==> src/rtl/fetch_unit.sv <==
// fetch_unit: instruction-fetch stage that sits just upstream of a byte-addressed
// instruction memory with a one-cycle registered read.
//
// It owns the PC, drives the memory's read address, and presents a registered
// instruction, its PC and a valid flag to decode. A one-entry skid buffer keeps
// the in-flight read while decode is stalled. A redirect squashes all wrong-path
// work and restarts fetch at the target.
//
// Ports:
//   clk           rising-edge clock, shared with the instruction memory
//   rst_n         asynchronous active-low reset
//   stall         decode cannot accept; outputs hold
//   redirect      load redirect_addr into the PC and squash in-flight work
//   redirect_addr redirect target; the low two bits are forced to zero
//   read_address  byte address sent to memory (equal to pc)
//   imem_data     memory output, mem[address presented at the previous edge]
//   instr         registered instruction to decode
//   instr_pc      byte address of instr
//   instr_valid   instr is a valid, non-squashed instruction
module fetch_unit #(
   parameter int ADDR_W   = 6,
   parameter int DATA_W   = 32,
   parameter int RESET_PC = 0,
   parameter int PC_STEP  = 4
) (
   input  logic              clk,
   input  logic              rst_n,
   input  logic              stall,
   input  logic              redirect,
   input  logic [ADDR_W-1:0] redirect_addr,
   output logic [ADDR_W-1:0] read_address,
   input  logic [DATA_W-1:0] imem_data,
   output logic [DATA_W-1:0] instr,
   output logic [ADDR_W-1:0] instr_pc,
   output logic              instr_valid
);

   logic [ADDR_W-1:0] pc;
   logic [ADDR_W-1:0] pend_pc;     // address whose data is on imem_data this cycle
   logic              pend_valid;
   logic [ADDR_W-1:0] skid_pc;
   logic [DATA_W-1:0] skid_instr;
   logic              skid_valid;

   assign read_address = pc;

   always_ff @(posedge clk or negedge rst_n) begin
      if (!rst_n) begin
         pc          <= ADDR_W'(RESET_PC);
         pend_pc     <= '0;
         pend_valid  <= 1'b0;
         skid_pc     <= '0;
         skid_instr  <= '0;
         skid_valid  <= 1'b0;
         instr       <= '0;
         instr_pc    <= '0;
         instr_valid <= 1'b0;
      end else if (redirect) begin
         // Redirect wins over stall. Everything in flight belongs to the wrong path.
         // instr and instr_pc keep their values, but instr_valid drops to 0.
         pc          <= {redirect_addr[ADDR_W-1:2], 2'b00};
         pend_valid  <= 1'b0;
         skid_valid  <= 1'b0;
         instr_valid <= 1'b0;
      end else if (stall) begin
         // The memory re-reads on every edge. Pending data has to be caught now
         // or it is lost. pc holds, so the same address is re-issued on release.
         if (pend_valid && !skid_valid) begin
            skid_instr <= imem_data;
            skid_pc    <= pend_pc;
            skid_valid <= 1'b1;
         end
         pend_valid <= 1'b0;
      end else begin
         if (skid_valid) begin
            instr       <= skid_instr;
            instr_pc    <= skid_pc;
            instr_valid <= 1'b1;
            skid_valid  <= 1'b0;
         end else begin
            instr       <= imem_data;
            instr_pc    <= pend_pc;
            instr_valid <= pend_valid;
         end
         pend_pc    <= pc;
         pend_valid <= 1'b1;
         pc         <= pc + ADDR_W'(PC_STEP);   // modulo 2^ADDR_W wrap
      end
   end

endmodule

==> config.mk <==
export PLATFORM = asap7
export DESIGN_NAME = fetch_unit
export DESIGN_NICKNAME = d
export VERILOG_FILES = /design/src/rtl/fetch_unit.sv
export SDC_FILE = /design/constraint.sdc
export NUM_CORES = 1
export LEC_CHECK = 0
export ABC_CLOCK_PERIOD_IN_PS = 220
export BUFFER_PORTS_ARGS = -buffer_cell BUFx2_ASAP7_75t_R
export CELL_PAD_IN_SITES_DETAIL_PLACEMENT = 1
export CELL_PAD_IN_SITES_GLOBAL_PLACEMENT = 2
export CORE_MARGIN = 1
export CORE_UTILIZATION = 34
export CORNER = TC
export DETAILED_ROUTE_END_ITERATION = 8
export PLACE_DENSITY = 0.8
export SETUP_SLACK_MARGIN = 20.0
export SLEW_MARGIN = 20
export SYNTH_ARGS = -nofsm -noshare
export SYNTH_HDL_FRONTEND = slang
export SYNTH_SLANG_ARGS = --single-unit
==> constraint.sdc <==
# times in ps, capacitances in fF
create_clock -name clk -period 220 [get_ports clk]
set_clock_uncertainty 20 [all_clocks]
set_input_delay 55 -clock clk [delete_from_list [all_inputs] [get_ports clk]]
set_output_delay 55 -clock clk [all_outputs]
set_load 1 [all_outputs]
==> asap7_excerpts/config.mk <==
# Some lines of asap7/config.mk
# The design's config.mk overrides what is set with ?=.
export DONT_USE_CELLS          = *x1p*_ASAP7* *xp*_ASAP7*
export DONT_USE_CELLS          += SDF* ICG*
export PLACE_DENSITY ?= 0.60
export MIN_ROUTING_LAYER       ?= M2
export MIN_CLK_ROUTING_LAYER   ?= M4
export MAX_ROUTING_LAYER       ?= M7
==> asap7_excerpts/tech.lef <==
# Some lines of asap7/lef/asap7_tech_1x_201209.lef
LAYER M2
  TYPE ROUTING ;
  DIRECTION HORIZONTAL ;
  WIDTH 0.018 ;
  PITCH 0.045 0.036 ;
END M2
LAYER M3
  TYPE ROUTING ;
  DIRECTION VERTICAL ;
  PITCH 0.036 ;
  WIDTH 0.018 ;
END M3
LAYER M4
  TYPE ROUTING ;
  DIRECTION HORIZONTAL ;
  PITCH 0.048 ;
  WIDTH 0.024 ;
END M4
LAYER M5
  TYPE ROUTING ;
  DIRECTION VERTICAL ;
  PITCH 0.048 ;
  WIDTH 0.024 ;
END M5
LAYER M6
  TYPE ROUTING ;
  DIRECTION HORIZONTAL ;
  PITCH 0.064 ;
  WIDTH 0.032 ;
END M6
LAYER M7
  TYPE ROUTING ;
  DIRECTION VERTICAL ;
  PITCH 0.064 ;
  WIDTH 0.032 ;
  TYPE ROUTING ;
  DIRECTION VERTICAL ;
END M7
# Some lines of asap7/lef/asap7sc7p5t_28_R_1x_220121a.lef
SITE asap7sc7p5t
  CLASS CORE ;
  SIZE 0.054 BY 0.270 ;
END asap7sc7p5t
==> asap7_excerpts/setRC.tcl <==
# Some lines of asap7/setRC.tcl
# Resistance in kohm and capacitance in fF, per um of wire. Final timing uses extracted values instead.
set_layer_rc -layer M2 -resistance 4.62311E-02 -capacitance 1.84542E-01
set_layer_rc -layer M3 -resistance 3.63251E-02 -capacitance 1.53955E-01
set_layer_rc -layer M4 -resistance 2.03083E-02 -capacitance 1.89434E-01
set_layer_rc -layer M5 -resistance 1.93005E-02 -capacitance 1.71593E-01
set_layer_rc -layer M6 -resistance 1.18619E-02 -capacitance 1.76146E-01
set_layer_rc -layer M7 -resistance 1.25311E-02 -capacitance 1.47030E-01
set_wire_rc -signal -resistance 3.23151E-02 -capacitance 1.73323E-01
set_wire_rc -clock -resistance 5.13971E-02 -capacitance 1.44549E-01
==> asap7_excerpts/cells.lib <==
/* An excerpt, not the whole library; the values are those that the flow read. Cells: for some kinds
   of gate, the type with the most instances after synthesis of the first run. Some cells of the
   worst setup path after layout of the first run are included. Delay tables are given for some arcs
   of that path. The other tables are samples, cut to their first index points. All files have the
   units and conditions of the first. Everything else is left out. */
/* asap7/lib/NLDM/asap7sc7p5t_AO_RVT_TT_nldm_211120.lib.gz */
library (asap7sc7p5t_AO_RVT_TT_nldm_211120) {
  delay_model : table_lookup;
  capacitive_load_unit (1,ff);
  leakage_power_unit : "1pW";
  time_unit : "1ps";
  voltage_unit : "1V";
  nom_temperature : 25;
  nom_voltage : 0.7;
  operating_conditions (PVT_0P7V_25C) {
    process : 1;
    temperature : 25;
    voltage : 0.7;
  }
  cell (AO21x1_ASAP7_75t_R) {
    area : 0.08748;
    leakage_power () {
      value : 121.333;
    }
    pin (Y) {
      direction : output;
      function : "(A1 * A2) + (B)";
    }
    pin (A1) {
      direction : input;
      capacitance : 0.556025;
      rise_capacitance : 0.556025;
      fall_capacitance : 0.547479;
    }
    pin (A2) {
      direction : input;
      capacitance : 0.57002;
      rise_capacitance : 0.57002;
      fall_capacitance : 0.56961;
    }
    pin (B) {
      direction : input;
      capacitance : 0.570737;
      rise_capacitance : 0.56451;
      fall_capacitance : 0.570737;
    }
  }
}
/* asap7/lib/NLDM/asap7sc7p5t_INVBUF_RVT_TT_nldm_220122.lib.gz */
library (asap7sc7p5t_INVBUF_RVT_TT_nldm_211120) {
  lu_table_template (delay_template_7x7_x1) {
    variable_1 : input_net_transition;
    variable_2 : total_output_net_capacitance;
  }
  cell (BUFx3_ASAP7_75t_R) {
    area : 0.08748;
    pin (Y) {
      direction : output;
      function : "A";
      timing () {
        related_pin : "A";
        timing_sense : positive_unate;
        timing_type : combinational;
        cell_fall (delay_template_7x7_x1) {
          index_1 ("5, 10, 20, 40, 80, 160, 320");
          index_2 ("1.44, 2.88, 5.76, 11.52, 23.04, 46.08, 92.16");
          values ( \
            "16.6395, 18.8667, 22.6254, 29.2754, 41.9648, 67.0208, 116.975", \
            "18.3329, 20.5664, 24.3236, 30.9962, 43.6936, 68.7655, 118.733", \
            "22.0225, 24.2364, 27.9728, 34.4761, 47.1618, 72.2073, 122.171", \
            "28.2286, 30.5576, 34.4179, 41.1153, 53.6814, 78.6843, 128.637", \
            "36.802, 39.3076, 43.3931, 50.3196, 63.009, 88.0221, 137.98", \
            "48.5232, 51.374, 55.7983, 62.9923, 75.8811, 100.929, 150.946", \
            "64.3952, 67.6884, 72.6856, 80.5673, 93.6845, 118.575, 168.232" \
          );
        }
      }
    }
    pin (A) {
      direction : input;
      capacitance : 0.62959;
      rise_capacitance : 0.62959;
      fall_capacitance : 0.629566;
    }
  }
  cell (INVx1_ASAP7_75t_R) {
    area : 0.04374;
    leakage_power () {
      value : 51.1588;
    }
    pin (Y) {
      direction : output;
      function : "!A";
    }
    pin (A) {
      direction : input;
      capacitance : 0.619928;
      rise_capacitance : 0.619928;
      fall_capacitance : 0.619647;
    }
  }
  cell (INVx2_ASAP7_75t_R) {
    area : 0.05832;
    pin (Y) {
      direction : output;
      function : "!A";
      timing () {
        related_pin : "A";
        timing_sense : negative_unate;
        timing_type : combinational;
        cell_rise (delay_template_7x7_x1) {
          index_1 ("5, 10, 20, 40, 80, 160, 320");
          index_2 ("1.44, 2.88, 5.76, 11.52, 23.04, 46.08, 92.16");
          values ( \
            "6.49347, 9.41474, 15.2047, 26.5584, 49.3146, 94.8683, 185.85", \
            "8.27935, 11.1874, 16.9408, 28.3718, 51.0889, 96.5722, 187.521", \
            "11.0707, 14.8192, 20.7805, 32.1129, 54.7735, 100.292, 191.147", \
            "14.8689, 20.0835, 27.8112, 39.6002, 62.1793, 107.58, 198.812", \
            "20.0249, 27.2426, 38.1003, 53.869, 77.4781, 122.866, 213.88", \
            "27.0267, 36.9854, 52.263, 74.0819, 105.708, 153.744, 243.782", \
            "36.7686, 50.5268, 71.2707, 101.886, 145.512, 209.626, 305.512" \
          );
        }
      }
    }
    pin (A) {
      direction : input;
      capacitance : 1.19281;
      rise_capacitance : 1.19281;
      fall_capacitance : 1.19161;
    }
  }
}
/* asap7/lib/NLDM/asap7sc7p5t_OA_RVT_TT_nldm_211120.lib.gz */
library (asap7sc7p5t_OA_RVT_TT_nldm_211120) {
  power_lut_template (power_template_7x7_x1) {
    variable_1 : input_transition_time;
    variable_2 : total_output_net_capacitance;
  }
  cell (OA211x2_ASAP7_75t_R) {
    area : 0.11664;
    leakage_power () {
      value : 158.446;
    }
    pin (Y) {
      direction : output;
      function : "(A1 * B * C) + (A2 * B * C)";
      internal_power () {
        related_pin : "C";
        when : "(!A1 * A2 * B)";
        rise_power (power_template_7x7_x1) {
          index_1 ("5, 10, 20");
          index_2 ("1.44, 2.88, 5.76");
          values ( \
            "0.182451, 0.188444, 0.196101", \
            "0.18054, 0.186668, 0.194851", \
            "0.179179, 0.184837, 0.192528" \
          );
        }
      }
    }
    pin (A1) {
      direction : input;
      capacitance : 0.488092;
      rise_capacitance : 0.483123;
      fall_capacitance : 0.488092;
    }
    pin (A2) {
      direction : input;
      capacitance : 0.516908;
      rise_capacitance : 0.516651;
      fall_capacitance : 0.516908;
    }
    pin (B) {
      direction : input;
      capacitance : 0.393812;
      rise_capacitance : 0.393812;
      fall_capacitance : 0.387549;
    }
    pin (C) {
      direction : input;
      capacitance : 0.404454;
      rise_capacitance : 0.404454;
      fall_capacitance : 0.395856;
    }
  }
}
/* asap7/lib/NLDM/asap7sc7p5t_SEQ_RVT_TT_nldm_220123.lib */
library (asap7sc7p5t_SEQ_RVT_TT_nldm_220123) {
  lu_table_template (delay_template_7x7) {
    variable_1 : input_net_transition;
    variable_2 : total_output_net_capacitance;
  }
  power_lut_template (passive_power_template_7x1) {
    variable_1 : input_transition_time;
  }
  cell (DFFASRHQNx1_ASAP7_75t_R) {
    area : 0.37908;
    leakage_power () {
      value : 288.555;
    }
    pin (QN) {
      direction : output;
      function : "IQN";
      timing () {
        related_pin : "CLK";
        timing_sense : non_unate;
        timing_type : rising_edge;
        cell_fall (delay_template_7x7) {
          index_1 ("5, 10, 20, 40, 80, 160, 320");
          index_2 ("0.72, 1.44, 2.88, 5.76, 11.52, 23.04, 46.08");
          values ( \
            "52.3163, 58.133, 67.2161, 80.6453, 102.26, 141.037, 216.121", \
            "54.0278, 59.8579, 68.9454, 82.3745, 103.994, 142.767, 217.848", \
            "57.3852, 63.2169, 72.3062, 85.7377, 107.359, 146.133, 221.215", \
            "63.0432, 68.8819, 77.9739, 91.4094, 113.046, 151.79, 226.828", \
            "71.2421, 77.1001, 86.1947, 99.6339, 121.274, 160.028, 235.072", \
            "82.509, 88.3227, 97.4044, 110.844, 132.466, 171.227, 246.26", \
            "97.6352, 103.419, 112.47, 125.896, 147.549, 186.348, 261.403" \
          );
        }
      }
    }
    pin (CLK) {
      direction : input;
      capacitance : 0.462899;
      rise_capacitance : 0.462899;
      fall_capacitance : 0.461096;
      internal_power () {
        when : "(!D * !RESETN * !SETN * !QN)";
        rise_power (passive_power_template_7x1) {
          index_1 ("5, 10, 20");
          values ( \
            "0.267014, 0.264108, 0.259228" \
          );
        }
      }
    }
    pin (D) {
      direction : input;
      capacitance : 0.561679;
      rise_capacitance : 0.561679;
      fall_capacitance : 0.558755;
    }
    pin (RESETN) {
      direction : input;
      capacitance : 0.73979;
      rise_capacitance : 0.73979;
      fall_capacitance : 0.737324;
    }
    pin (SETN) {
      direction : input;
      capacitance : 1.07945;
      rise_capacitance : 1.07724;
      fall_capacitance : 1.07945;
    }
    ff (IQN,IQNN) {
      clear : "!SETN";
      clocked_on : "CLK";
      next_state : "!D";
      preset : "!RESETN";
    }
  }
}
/* asap7/lib/NLDM/asap7sc7p5t_SIMPLE_RVT_TT_nldm_211120.lib.gz */
library (asap7sc7p5t_SIMPLE_RVT_TT_nldm_211120) {
  cell (NAND2x1_ASAP7_75t_R) {
    area : 0.08748;
    leakage_power () {
      value : 91.2355;
    }
    pin (Y) {
      direction : output;
      function : "(!A) + (!B)";
    }
    pin (A) {
      direction : input;
      capacitance : 0.990183;
      rise_capacitance : 0.990183;
      fall_capacitance : 0.953971;
    }
    pin (B) {
      direction : input;
      capacitance : 0.990331;
      rise_capacitance : 0.988843;
      fall_capacitance : 0.990331;
    }
  }
}
# Yosys cells after proc, flatten, opt, wreduce, memory -nomap -nowiden
# Index checks and enable logic that the tools add are counted.
dict set report word_totals {
  elab_cells 30
  memories 0
  latch_bits 0
  out_inout_bits 45
  mem_bits_rw 0
  register_bits 91
  input_bits 42
  romBits 0
}
dict set report op_classes {
  n_reduce_logical 4
  div 0
  n_addsub 1
  muxes 12
  n_shift 0
  magnitude_cmp 0
  eq_ne 2
  n_mul 0
  bitwise_logic 2
}
# op count
set ops {}
lappend ops {{$mux 32} 1}
lappend ops {{$mux 6} 3}
lappend ops {{$mux 1} 8}
lappend ops {{$add 6x3->6 const B} 1}
lappend ops {{$ne 3x1->1 const B} 1}
lappend ops {{$reduce_and 3->1} 1}
lappend ops {{$ne 2x1->1 const B} 1}
lappend ops {{$not 1->1} 2}
lappend ops {{$reduce_and 2->1} 1}
lappend ops {{$logic_and 1x1->1} 1}
lappend ops {{$logic_not 1->1} 1}

# Depth between registers and ports, before layout
# Gate-level depths: netlist of the first run.
dict set report logic_depth {
  depth_word 5
  mapped_depth 7
  mapped_depth_nobuf 4
}

# Worst setup path before layout of the first run
# No wires, ideal clock.
dict set report synth_timing {
  path_type {register to register}
  startpoint {register skid_valid}
  endpoint {register instr[12]}
  setup_slack_ps -20.0
  t_required_ps 174.2
  period_less_slack_ps 240.0
  arrival_time_ps 194.3
  n_path_buf 3
  setup_ps 25.8
  path_stages_with_launch 6
  cell_sequence {DFFASRHQNx1 > BUFx3 > BUFx3 > BUFx2 > OA211x2 > AOI21x1}
}
dict set report synth_between {
  elab_chain_cells 1
}
# element line
set synth_lines {}
lappend synth_lines {{start, declared} 43} ;# logic skid_valid;
lappend synth_lines {{start signal, assigned} 54} ;# skid_valid <= 1'b0;
lappend synth_lines {{start signal, assigned} 63} ;# skid_valid <= 1'b0;
lappend synth_lines {{start signal, assigned} 71} ;# skid_valid <= 1'b1;
lappend synth_lines {{$mux 32} 75} ;# if (skid_valid) begin
lappend synth_lines {{end signal, assigned} 76} ;# instr <= skid_instr;
lappend synth_lines {{end signal, assigned} 81} ;# instr <= imem_data;
lappend synth_lines {{end, declared} 33} ;# output logic [DATA_W-1:0] instr,
# No other way between the ends.
# A chain may end at the register's enable or synchronous reset.

# Worst setup path in the final report of the first run
dict set report layout_timing {
  startpoint {register pc[3], in the netlist read_address[3]}
  endpoint {output read_address[3]}
}
# element line
set layout_rtl {}
lappend layout_rtl {{start, declared} 38} ;# logic [ADDR_W-1:0] pc;
lappend layout_rtl {{start signal, assigned} 49} ;# pc <= ADDR_W'(RESET_PC);
lappend layout_rtl {{start signal, assigned} 61} ;# pc <= {redirect_addr[ADDR_W-1:2], 2'b00};
lappend layout_rtl {{start signal, assigned} 87} ;# pc <= pc + ADDR_W'(PC_STEP);
lappend layout_rtl {{end, declared} 31} ;# output logic [ADDR_W-1:0] read_address,
# No word-level cell between the ends.

# Cells and area after synthesis of the first run, for the excerpt's cell types
# cell_type count total_area_um2
set synth_cell_usage {}
lappend synth_cell_usage {DFFASRHQNx1 83 31.464}
lappend synth_cell_usage {INVx1 81 3.543}
lappend synth_cell_usage {NAND2x1 43 3.762}
lappend synth_cell_usage {AO21x1 39 3.412}
lappend synth_cell_usage {OA211x2 37 4.316}
lappend synth_cell_usage {BUFx3 3 0.262}
lappend synth_cell_usage {{types not in the excerpt (19)} 129 13.938}
lappend synth_cell_usage {{all cells} 415 60.697}

# Slew, load and delay along the final worst setup path of the first run
# Loads are pin plus wire capacitance. Wire resistance can move a delay away from a plain table lookup.
dict set report layout_path_start {
  path_type {register to output}
  launch_clock_arrival_ps 64.6
}
# cell_type arc edge_in_out input_wire_delay_ps input_transition_ps output_load_fF arc_delay_ps
set layout_path_arcs {}
lappend layout_path_arcs {DFFASRHQNx1 CLK->QN rise->fall 0.0 24.5 1.50 64.8}
lappend layout_path_arcs {BUFx3 A->Y fall->fall 0.2 28.1 2.03 25.4}
lappend layout_path_arcs {INVx2 A->Y fall->rise 0.1 9.9 1.97 9.2}
lappend layout_path_arcs {BUFx3 A->Y rise->rise 0.3 11.3 1.18 17.1}
dict set report layout_path_end {
  arrival_time_ps 181.8
  t_required_ps 145.0
  setup_slack_ps -36.8
}

==> metrics.csv, run 1 <==
metric,value,unit
run_status,"finished, violations left",
violations,negative setup slack,
synth_cell_types,25,
ir_worst_vdd,3.09,mV
cp_max_fo,2,
critPathCapture,read_address[3],
r2r_start,skid_valid$_DFFE_PN0P_,
ys_ff_latch,83,
crit_type,flop to output port,
pre_cts_ws,-27.5,ps
cts_tree,done,
clockBufferDepth,2,
dieArea,236,sq um
ys_seq_area_frac,0.518,
rsz0062_at_grt,yes,
hold_violations,0,
route.m4.wl,119,um
grt_start_max_net_pins,84,
path_clk_slew,25,ps
crit_chain,BUFx3 > INVx2 > BUFx3,
cp_common_cell,BUFx3,
powerDensity,12900,nW/um^2
maxCapViolations,0,
cpPeakStageDelay,65,ps
rows,49,
worst_slack,-36.8,ps
power.total,1200,uW
numCtsBuffers,9,
cts_sinks,83,
die_w,15.4,um
ant_nets,0,
ff2ff_path_depth,5,
min_period,257,ps
start_kind,flop,
htreeDepth,3,
syn_inst,415,
portBuffers,80,
grt_usage,0.0838,
vias,4809,
critPathSlowestCell,DFFASRHQNx1,
areaGrowthSynthToFinish,52.8,%
firstDrtPassIters,3,
slew_headroom,0.649,
detail_route.wl_per_cell,2.03,um
synth_area,60.7,sq um
place_hpwl,929,um
drcViolationCount,0,
gp_congestion,0.533,
drt_wl_total,1560,um
grt_first_pass_wirelength,2450,um
ios,87,
grt-ovfl-total,0,
clock-root-buffer,BUFx4,
wl_m3,782,um
worstSetupStartpoint,read_address[3]$_DFFE_PN0P_,
min_path_type,primary input to flop,
required,145,ps
clk_latency,66,ps
final_layout_size_suffix_gt1_frac,0.492,
tightest_slew,112,ps
die_h,15.4,um
slew_viol_final,0,
yosysWarnings,1,
core_area,176,sq um
wl_m2,609,um
n_antenna_cell,0,
drt_iter0_markers,67,
grt_pass1_vias,4725,
max_freq,3.89,GHz
initial_core_util,0.345,
viasPerCell,6.24,
leakage,0.0733,uW
avgSynthCellArea,0.146,sq um
r2r_end,skid_pc[5]$_DFFE_PN0P_,
cp.arrival,182,ps
finalSetupViolations,115,
final_nets,710,
fin_crit_sh,1.17,
endpoint_kind,output port,
rrSetupSlack,-22,ps
-- cells by family (layout without fill, tap and decap cells) --
family,after synthesis,in the layout,share of synthesized area
xor gates and xnor gates,2,2,0.00528
buffers and inverters,122,295,0.122
other,2,87,0.00144
and+or+nand+nor,88,88,0.146
DFF,83,83,0.518
AOI/OAI and AO/OA,118,118,0.207
-- final cells by class --
class | count | area (sq um)
Inverter | 82 | 3.78
Multi-Input combinational cell | 208 | 28.6
Tap cell | 98 | 2.86
Clock buffer | 16 | 1.97
Tie cell | 87 | 3.81
Timing Repair Buffer | 197 | 20.3
Sequential cell | 83 | 31.5
Fill cell | 1130 | 83.0
-- Yosys cell counts --
master       count  share of area
XNOR2x2          1         0.0026
OA21x2           4         0.0067
OAI21x1          1         0.0019
OA211x2         37          0.071
XOR2x2           1         0.0026
BUFx6f           4         0.0096
INVx1           81          0.058
BUFx4f           2         0.0038
NAND2x1         43          0.062
BUFx12f          2         0.0086
AND2x2           3         0.0043
TIELOx1          1        0.00072
OR3x1            1         0.0014
DFFASRHQNx1     83           0.52
AO21x1          39          0.056
BUFx2           29          0.035
OR2x6            1         0.0029
INVx6            1         0.0019
OR4x1            2         0.0034
BUFx3            3         0.0043
TIEHIx1          1        0.00072
AND5x1          36          0.069
AND3x1           2         0.0029
AOI21x1         36          0.069
AO22x1           1         0.0022
-- through the flow --
| step | utilization | setup TNS, ps | cell area [sq um] | hold slack, ps | std cells |
|---|---|---|---|---|---|
| final | 0.528 | -1733 | 92.7 | 5.43 | 771 |
| after global routing | 0.528 | -2486 | 92.7 | 1.39 | 771 |
| after CTS | 0.514 | -1771 | 90.3 | 0.0765 | 746 |
| after detailed placement | 0.422 | -1221 | 74.1 | 38.3 | 665 |
| after global placement | 0.422 | -1057 | 74.1 | 37.7 | 665 |
| after floorplan | - | -270 | 66.7 | 13.8 | 500 |
-- flip-flops by register name, indices dropped and copies added (netlist names) --
signal,cells
skid_pc,4
pend_pc,4
skid_valid,1
instr,32
read_address,4
instr_valid,1
skid_instr,32
instr_pc,4
pend_valid,1
-- placed cells by master, fill, tap and decap left out --
cell	n
AND2x2	3
AND3x1	2
AND5x1	9
AND5x2	27
AO21x1	39
AO22x2	1
AOI21x1	36
BUFx10	2
BUFx12f	15
BUFx2	47
BUFx3	118
BUFx4	9
BUFx4f	2
BUFx6f	16
BUFx8	4
DFFASRHQNx1	83
INVx1	75
INVx2	6
INVx8	1
NAND2x1	8
NAND2x2	35
OA211x2	37
OA21x2	4
OAI21x1	1
OR2x6	1
OR3x1	1
OR4x1	1
OR4x2	1
TIEHIx1	83
TIELOx1	4
XNOR2x2	1
XOR2x2	1
-- timing repair --
item,4_1_cts,5_1_grt
gates resized for setup,149,5
hold buffers,3,3
pin swaps,82,9
cloned,13,0
setup buffers,49,22
endpoints found under the setup margin,114,119
hold endpoints to repair,85,3
-- layer usage --
metal  vias up  share of wire  track usage
M7           -              0            0
M6           0              0            0
M5           0          0.033       0.0273
M4          52          0.076       0.0245
M3         237           0.50        0.168
M2        2706           0.39        0.190
M1        1814              -            -
-- worst max-delay path: cells and delay by family, from the launching register on --
| kind | cells | cell delay [ps] |
|---|---|---|
| flip-flops | 1 | 65 |
| buffers and inverters | 3 | 52 |
-- report_power, final --
group	switching [uW]	internal, uW	total [uW]
clock	149	162	311
sequential	45.0	465	510
combinational	165	209	375
-- worst min path at each step --
stage | from | end | slack (ps) | cells after the start
after floorplan | rst_n | instr[0]$_DFFE_PN0P_ | 14 | 0
after global placement | skid_pc[5]$_DFFE_PN0P_ | skid_pc[5]$_DFFE_PN0P_ | 38 | 1
after detailed placement | instr[6]$_DFFE_PN0P_ | instr[6]$_DFFE_PN0P_ | 38 | 1
after CTS | redirect_addr[5] | read_address[5]$_DFFE_PN0P_ | 0.08 | 3
after global routing | redirect_addr[3] | read_address[3]$_DFFE_PN0P_ | 1 | 3
final | redirect_addr[3] | read_address[3]$_DFFE_PN0P_ | 5 | 3
Power figures use the tool's default switching activity.
==> run 2: changes to the inputs <==
--- a/config.mk
+++ b/config.mk
@@ -14,7 +14,7 @@
 export CORNER = TC
 export DETAILED_ROUTE_END_ITERATION = 8
 export PLACE_DENSITY = 0.8
-export SETUP_SLACK_MARGIN = 20.0
+export SETUP_SLACK_MARGIN = 15.0
 export SLEW_MARGIN = 20
 export SYNTH_ARGS = -nofsm -noshare
 export SYNTH_HDL_FRONTEND = slang
==> run 2 against run 1 <==
Net effect:
- the flow still finishes with violations (negative setup slack)
- sequential power about the same
- register-to-register slack worse by 7 ps
- non-clock buffer count shrank 18
- maximum frequency shrank 2.1%
- die area unchanged
- critical endpoint unchanged
- largest cell class unchanged
- highest routed layer unchanged
==> metrics.csv, run 2 (same netlist as run 1, synthesis figures left out) <==
metric,value,unit,change
drcViolationCount,0,,unchanged
ff2ff_path_depth,5,,unchanged
htreeDepth,3,,unchanged
drt_wl_total,1540,um,was 1560 um
cts_sinks,83,,unchanged
worst_slack,-42.2,ps,was -36.8 ps
ir_worst_vdd,3.34,mV,was 3.09 mV
cts_tree,done,,unchanged
numCtsBuffers,9,,unchanged
cp_common_cell,BUFx3,,unchanged
num-fill-cells,1162,,was 1130
slew_headroom,0.612,,was 0.649
critPathBufInv,3,,unchanged
crit_chain,BUFx3 > INVx2 > BUFx3,,unchanged
clock-root-buffer,BUFx4,,unchanged
largestRegisters,"instr x32, skid_instr x32",,unchanged
areaGrowthSynthToFinish,44.3,%,was 52.8%
critPathSlowestCell,DFFASRHQNx1,,unchanged
powerDensity,12900,nW/um^2,about the same
r2r_start,skid_valid$_DFFE_PN0P_,,unchanged
viasPerCell,6.40,,was 6.24
hold_violations,0,,unchanged
rsz0062_at_grt,yes,,unchanged
ant_nets,0,,unchanged
max_freq,3.81,GHz,was 3.89 GHz
holdWs,5.01,ps,was 5.43 ps
clockBufferDepth,2,,unchanged
cpPeakStageDelay,70,ps,was 65 ps
die_w,15.4,um,unchanged
grt-ovfl-total,0,,unchanged
cp_top_family,flip-flops,,unchanged
path_clk_slew,25,ps,about the same
n_antenna_cell,0,,unchanged
ios,87,,unchanged
final_layout_size_suffix_gt1_frac,0.450,,was 0.492
die_h,15.4,um,unchanged
vias,4816,,was 4809
portBuffers,80,,unchanged
hp-start,redirect_addr[4],,was redirect_addr[3]
mostFrequentLayoutCell,BUFx3,,unchanged
grt_start_max_net_pins,84,,unchanged
slew_viol_final,0,,unchanged
endpoint_kind,output port,,unchanged
start_kind,flop,,unchanged
min_path_type,primary input to flop,,unchanged
detail_route.wl_per_cell,2.04,um,was 2.03 um
run_status,"finished, violations left",,unchanged
r2r_end,skid_pc[3]$_DFFE_PN0P_,,was skid_pc[5]$_DFFE_PN0P_
initial_core_util,0.345,,unchanged
crit_type,flop to output port,,unchanged
final_nets,692,,was 710
tightest_slew,124,ps,was 112 ps
pre_cts_ws,-21.0,ps,was -27.5 ps
required,145,ps,about the same
grt_pass1_vias,4726,,was 4725
maxCapViolations,0,,unchanged
min_period,262,ps,was 257 ps
place_hpwl,875,um,was 929 um
tns,-1831,ps,was -1733 ps
firstDrtPassIters,4,,was 3
gp_congestion,0.521,,was 0.533
grt_first_pass_wirelength,2430,um,was 2450 um
finalSetupViolations,113,,was 115
clk_latency,64,ps,was 66 ps
final_cell_mix,"BUFx3, DFFASRHQNx1, TIEHIx1",,unchanged
cp.arrival,187,ps,was 182 ps
grt_usage,0.0830,,was 0.0838
dieArea,236,sq um,unchanged
fin_crit_sh,1.19,,was 1.17
utilization,0.498,,was 0.528
violations,negative setup slack,,unchanged
leakage,0.0687,uW,was 0.0733 uW
rrSetupSlack,-28,ps,was -22 ps
min_to,read_address[4]$_DFFE_PN0P_,,was read_address[3]$_DFFE_PN0P_
hold_path_depth,3,,unchanged
cp_max_fo,3,,was 2
rows,49,,unchanged
drt_iter0_markers,105,,was 67
core_area,176,sq um,unchanged
run 2: metal layers:
layer  GRT usage  vias to the layer above  routed length [um]
M7             0                        -                   0
M6             0                        0                   0
M5        0.0269                        0                  53
M4        0.0211                       55                 131
M3         0.166                      255                 761
M2         0.191                     2728                 591
M1             -                     1778                   -
run 2: worst max path at each step:
stage                                      from                     to  slack (ps)  depth (start not counted)
floorplan                skid_valid$_DFFE_PN0P_  instr[11]$_DFFE_PN0P_         -11                          5
global placement                          stall  instr[10]$_DFFE_PN0P_         -15                          5
detailed placement       skid_valid$_DFFE_PN0P_  instr[11]$_DFFE_PN0P_         -21                          4
CTS                 read_address[3]$_DFFE_PN0P_        read_address[3]         -44                          3
global route        read_address[3]$_DFFE_PN0P_        read_address[3]         -53                          3
finish              read_address[3]$_DFFE_PN0P_        read_address[3]         -42                          3
run 2: what timing repair did:
action,in CTS,in global routing
cloned,15,0
resized for setup,120,16
hold endpoints to repair,63,5
hold buffers,3,3
setup buffers,50,11
pin swaps,46,27
setup endpoints to repair,113,118
run 2: cell type report:
cell class,instances,area (sq um),share of cell area
sequential,83,31.5,0.359
timing repair buffer,179,18.4,0.210
tap,98,2.86,0.0326
clock buffer,15,1.59,0.0181
clock inverter,1,0.0729,0.000832
multi-input combinational,208,25.6,0.293
tie,87,3.81,0.0434
inverter,82,3.76,0.0429
run 2: worst reg2reg max path, stage by stage, from the launching register on:
cell and delay [ps]:
DFFASRHQNx1 66, BUFx6f 27, INVx2 8, OR4x2 61, BUFx6f 32, AOI21x1 15
run 2: power by group:
part / internal [uW] / switching (uW)
Sequential: 465 / 45.1
Combinational: 191 / 156
Clock: 127 / 148
run 2: per-stage QoR:
stage	area, sq um	cells	power [uW]
finish	87.6	753	1130
global route	87.6	753	1180
CTS	86.1	744	1130
detailed placement	73.6	660	769
global placement	73.6	660	764
floorplan	66.7	500	690
==> run 3: changes to the inputs <==
--- a/config.mk
+++ b/config.mk
@@ -6,13 +6,13 @@
 export NUM_CORES = 1
 export LEC_CHECK = 0
 export ABC_CLOCK_PERIOD_IN_PS = 220
-export BUFFER_PORTS_ARGS = -buffer_cell BUFx2_ASAP7_75t_R
 export CELL_PAD_IN_SITES_DETAIL_PLACEMENT = 1
 export CELL_PAD_IN_SITES_GLOBAL_PLACEMENT = 2
 export CORE_MARGIN = 1
-export CORE_UTILIZATION = 34
+export CORE_UTILIZATION = 38
 export CORNER = TC
 export DETAILED_ROUTE_END_ITERATION = 8
+export DONT_BUFFER_PORTS = 1
 export PLACE_DENSITY = 0.8
 export SETUP_SLACK_MARGIN = 15.0
 export SLEW_MARGIN = 20
==> constraint.sdc (replaced) <==
# times in ps, capacitances in fF
create_clock -name clk -period 220 [get_ports clk]
set_clock_uncertainty 20 [all_clocks]
set_input_delay 55 -clock clk [delete_from_list [all_inputs] [get_ports clk]]
set_output_delay 55 -clock clk [all_outputs]
set_load 2 [all_outputs]
==> run 3 against run 2 <==
Net effect:
- the flow still finishes with violations (negative setup slack)
- critical endpoint is now read_address[2]
- maximum frequency grew 8.2%
- global-route usage grew 0.26 points
- power shrank 2.0%
- via count shrank 4.2%
- critical path type unchanged
- hold slack gained 1.7 ps
- count of clock-buffer cells in the layout shrank 2
- first-iteration DRC count shrank 23%
- critical path depth shrank 1
- utilization grew 2.3 points
==> metrics.csv, run 3 (same netlist as run 1, synthesis figures left out) <==
metric,value,unit,change
rsz0062_at_grt,yes,,unchanged
drcViolationCount,0,,unchanged
ant_nets,0,,unchanged
min_period,242,ps,was 262 ps
numCtsBuffers,9,,unchanged
clk_latency,65,ps,was 64 ps
ir_worst_vdd,4.07,mV,was 3.34 mV
pre_cts_ws,-13.5,ps,was -21.0 ps
utilization,0.522,,was 0.498
tns,-1179,ps,was -1831 ps
slew_headroom,0.600,,was 0.612
tightest_slew,128,ps,was 124 ps
grt_first_pass_wirelength,2320,um,was 2430 um
slew_viol_final,0,,unchanged
grt-ovfl-total,0,,unchanged
fin_crit_sh,1.10,,was 1.19
rows,46,,was 49
multi_input_area,24.4,sq um,was 25.6 sq um
min_path_type,primary input to flop,,unchanged
die_w,14.6,um,was 15.4 um
final_layout_size_suffix_gt1_frac,0.440,,was 0.450
vias,4614,,was 4816
placed_area,67.4,sq um,was 73.6 sq um
grt_start_max_net_pins,78,,was 84
final_nets,642,,was 692
drt_iter0_markers,81,,was 105
path_clk_slew,26,ps,was 25 ps
grt_usage,0.0856,,was 0.0830
final_cell_mix,"DFFASRHQNx1, TIEHIx1, BUFx3",,"was BUFx3, DFFASRHQNx1, TIEHIx1"
max_freq,4.13,GHz,was 3.81 GHz
clock-root-buffer,BUFx4,,unchanged
wl_m3,722,um,was 761 um
viasPerCell,6.62,,was 6.40
required,145,ps,about the same
htreeDepth,3,,unchanged
finalSetupViolations,110,,was 113
dieArea,214,sq um,was 236 sq um
maxCapViolations,0,,unchanged
detail_route.wl_per_cell,2.10,um,was 2.04 um
leakage,0.0605,uW,was 0.0687 uW
wl_m2,548,um,was 591 um
num-fill-cells,1062,,was 1162
gp_congestion,0.531,,was 0.521
cts_sinks,83,,unchanged
firstDrtPassIters,6,,was 4
cpPeakStageDelay,65,ps,was 70 ps
clockBufferDepth,2,,unchanged
areaGrowthSynthToFinish,34.3,%,was 44.3%
cts_tree,done,,unchanged
critPathSlowestCell,DFFASRHQNx1,,unchanged
grt_pass1_vias,4573,,was 4726
cp_max_fo,2,,was 3
ios,87,,unchanged
violations,negative setup slack,,unchanged
start_kind,flop,,unchanged
place_hpwl,812,um,was 875 um
crit_type,flop to output port,,unchanged
worst_slack,-22.3,ps,was -42.2 ps
route.m4.wl,136,um,was 131 um
endpoint_kind,output port,,unchanged
holdWs,6.71,ps,was 5.01 ps
crit_chain,BUFx3 > INVx3,,was BUFx3 > INVx2 > BUFx3
initial_core_util,0.388,,was 0.345
die_h,14.6,um,was 15.4 um
critPathBufInv,2,,was 3
regArea,31.5,sq um,unchanged
powerDensity,13600,nW/um^2,was 12900 nW/um^2
core_area,156,sq um,was 176 sq um
hold_violations,0,,unchanged
portBuffers,0,,was 80
final_cell_area,81.5,sq um,was 87.6 sq um
run_status,"finished, violations left",,unchanged
cp_top_family,flip-flops,,unchanged
cp.arrival,167,ps,was 187 ps
largestRegisters,"instr x32, skid_instr x32",,unchanged
drt_wl_total,1470,um,was 1540 um
n_antenna_cell,0,,unchanged
run 3: changes by cell type in the layout (fill, tap and decap cells not counted), sizes merged:
cell | before | now
BUF | 194 | 142
INV | 83 | 85
run 3: where the power goes:
part | internal [uW] | switching (uW)
combinational | 146 | 154
clock | 137 | 157
sequential | 465 | 50.9
total | 748 | 362
run 3: area by class of cell:
| cell class | instances | area share |
|---|---|---|
| tie | 87 | 0.0467 |
| sequential | 83 | 0.386 |
| timing repair buffer | 129 | 0.160 |
| multi-input combinational | 208 | 0.299 |
| clock inverter | 3 | 0.00268 |
| tap | 92 | 0.0329 |
| clock buffer | 13 | 0.0193 |
| inverter | 82 | 0.0535 |
run 3: repair_timing:
item | 4_1_cts | 5_1_grt
hold endpoints to repair | 154 | 4
pin swaps | 14 | 35
hold buffers | 47 | 4
cloned | 9 | 1
setup endpoints to repair | 113 | 122
setup buffers | 42 | 11
run 3: tightest hold or removal path: stages:
cell and delay (ps):
BUFx2 15, BUFx2 17, AO22x2 20
run 3: final timing paths:
check                                            startpoint                     endpoint  slack (ps)  cells after the start
max in group asynchronous                             rst_n         instr[9]$_DFFE_PN0P_         100                      4
worst min register to register       skid_pc[3]$_DFFE_PN0P_       skid_pc[3]$_DFFE_PN0P_          38                      1
worst max-delay path            read_address[2]$_DFFE_PN0P_              read_address[2]         -22                      2
min in group asynchronous                             rst_n         instr[2]$_DFFE_PN0P_          14                      3
worst min-delay path                       redirect_addr[4]  read_address[4]$_DFFE_PN0P_           7                      3
worst max register to register       skid_valid$_DFFE_PN0P_       skid_pc[5]$_DFFE_PN0P_         -22                      5
run 3: metal layers:
layer / track usage / vias to the layer above / part of all wire
M4: 0.0235 / 51 / 0.093
M1: - / 1678 / -
M7: 0 / - / 0
M5: 0.0310 / 0 / 0.040
M3: 0.174 / 268 / 0.49
M2: 0.190 / 2617 / 0.37
M6: 0 / 0 / 0
run 3: metrics by stage:
step / total power [uW] / std cells
after floorplan: 703 / 500
after global placement: 714 / 571
after detailed placement: 719 / 571
after CTS: 1100 / 685
after global routing: 1150 / 697
final: 1110 / 697
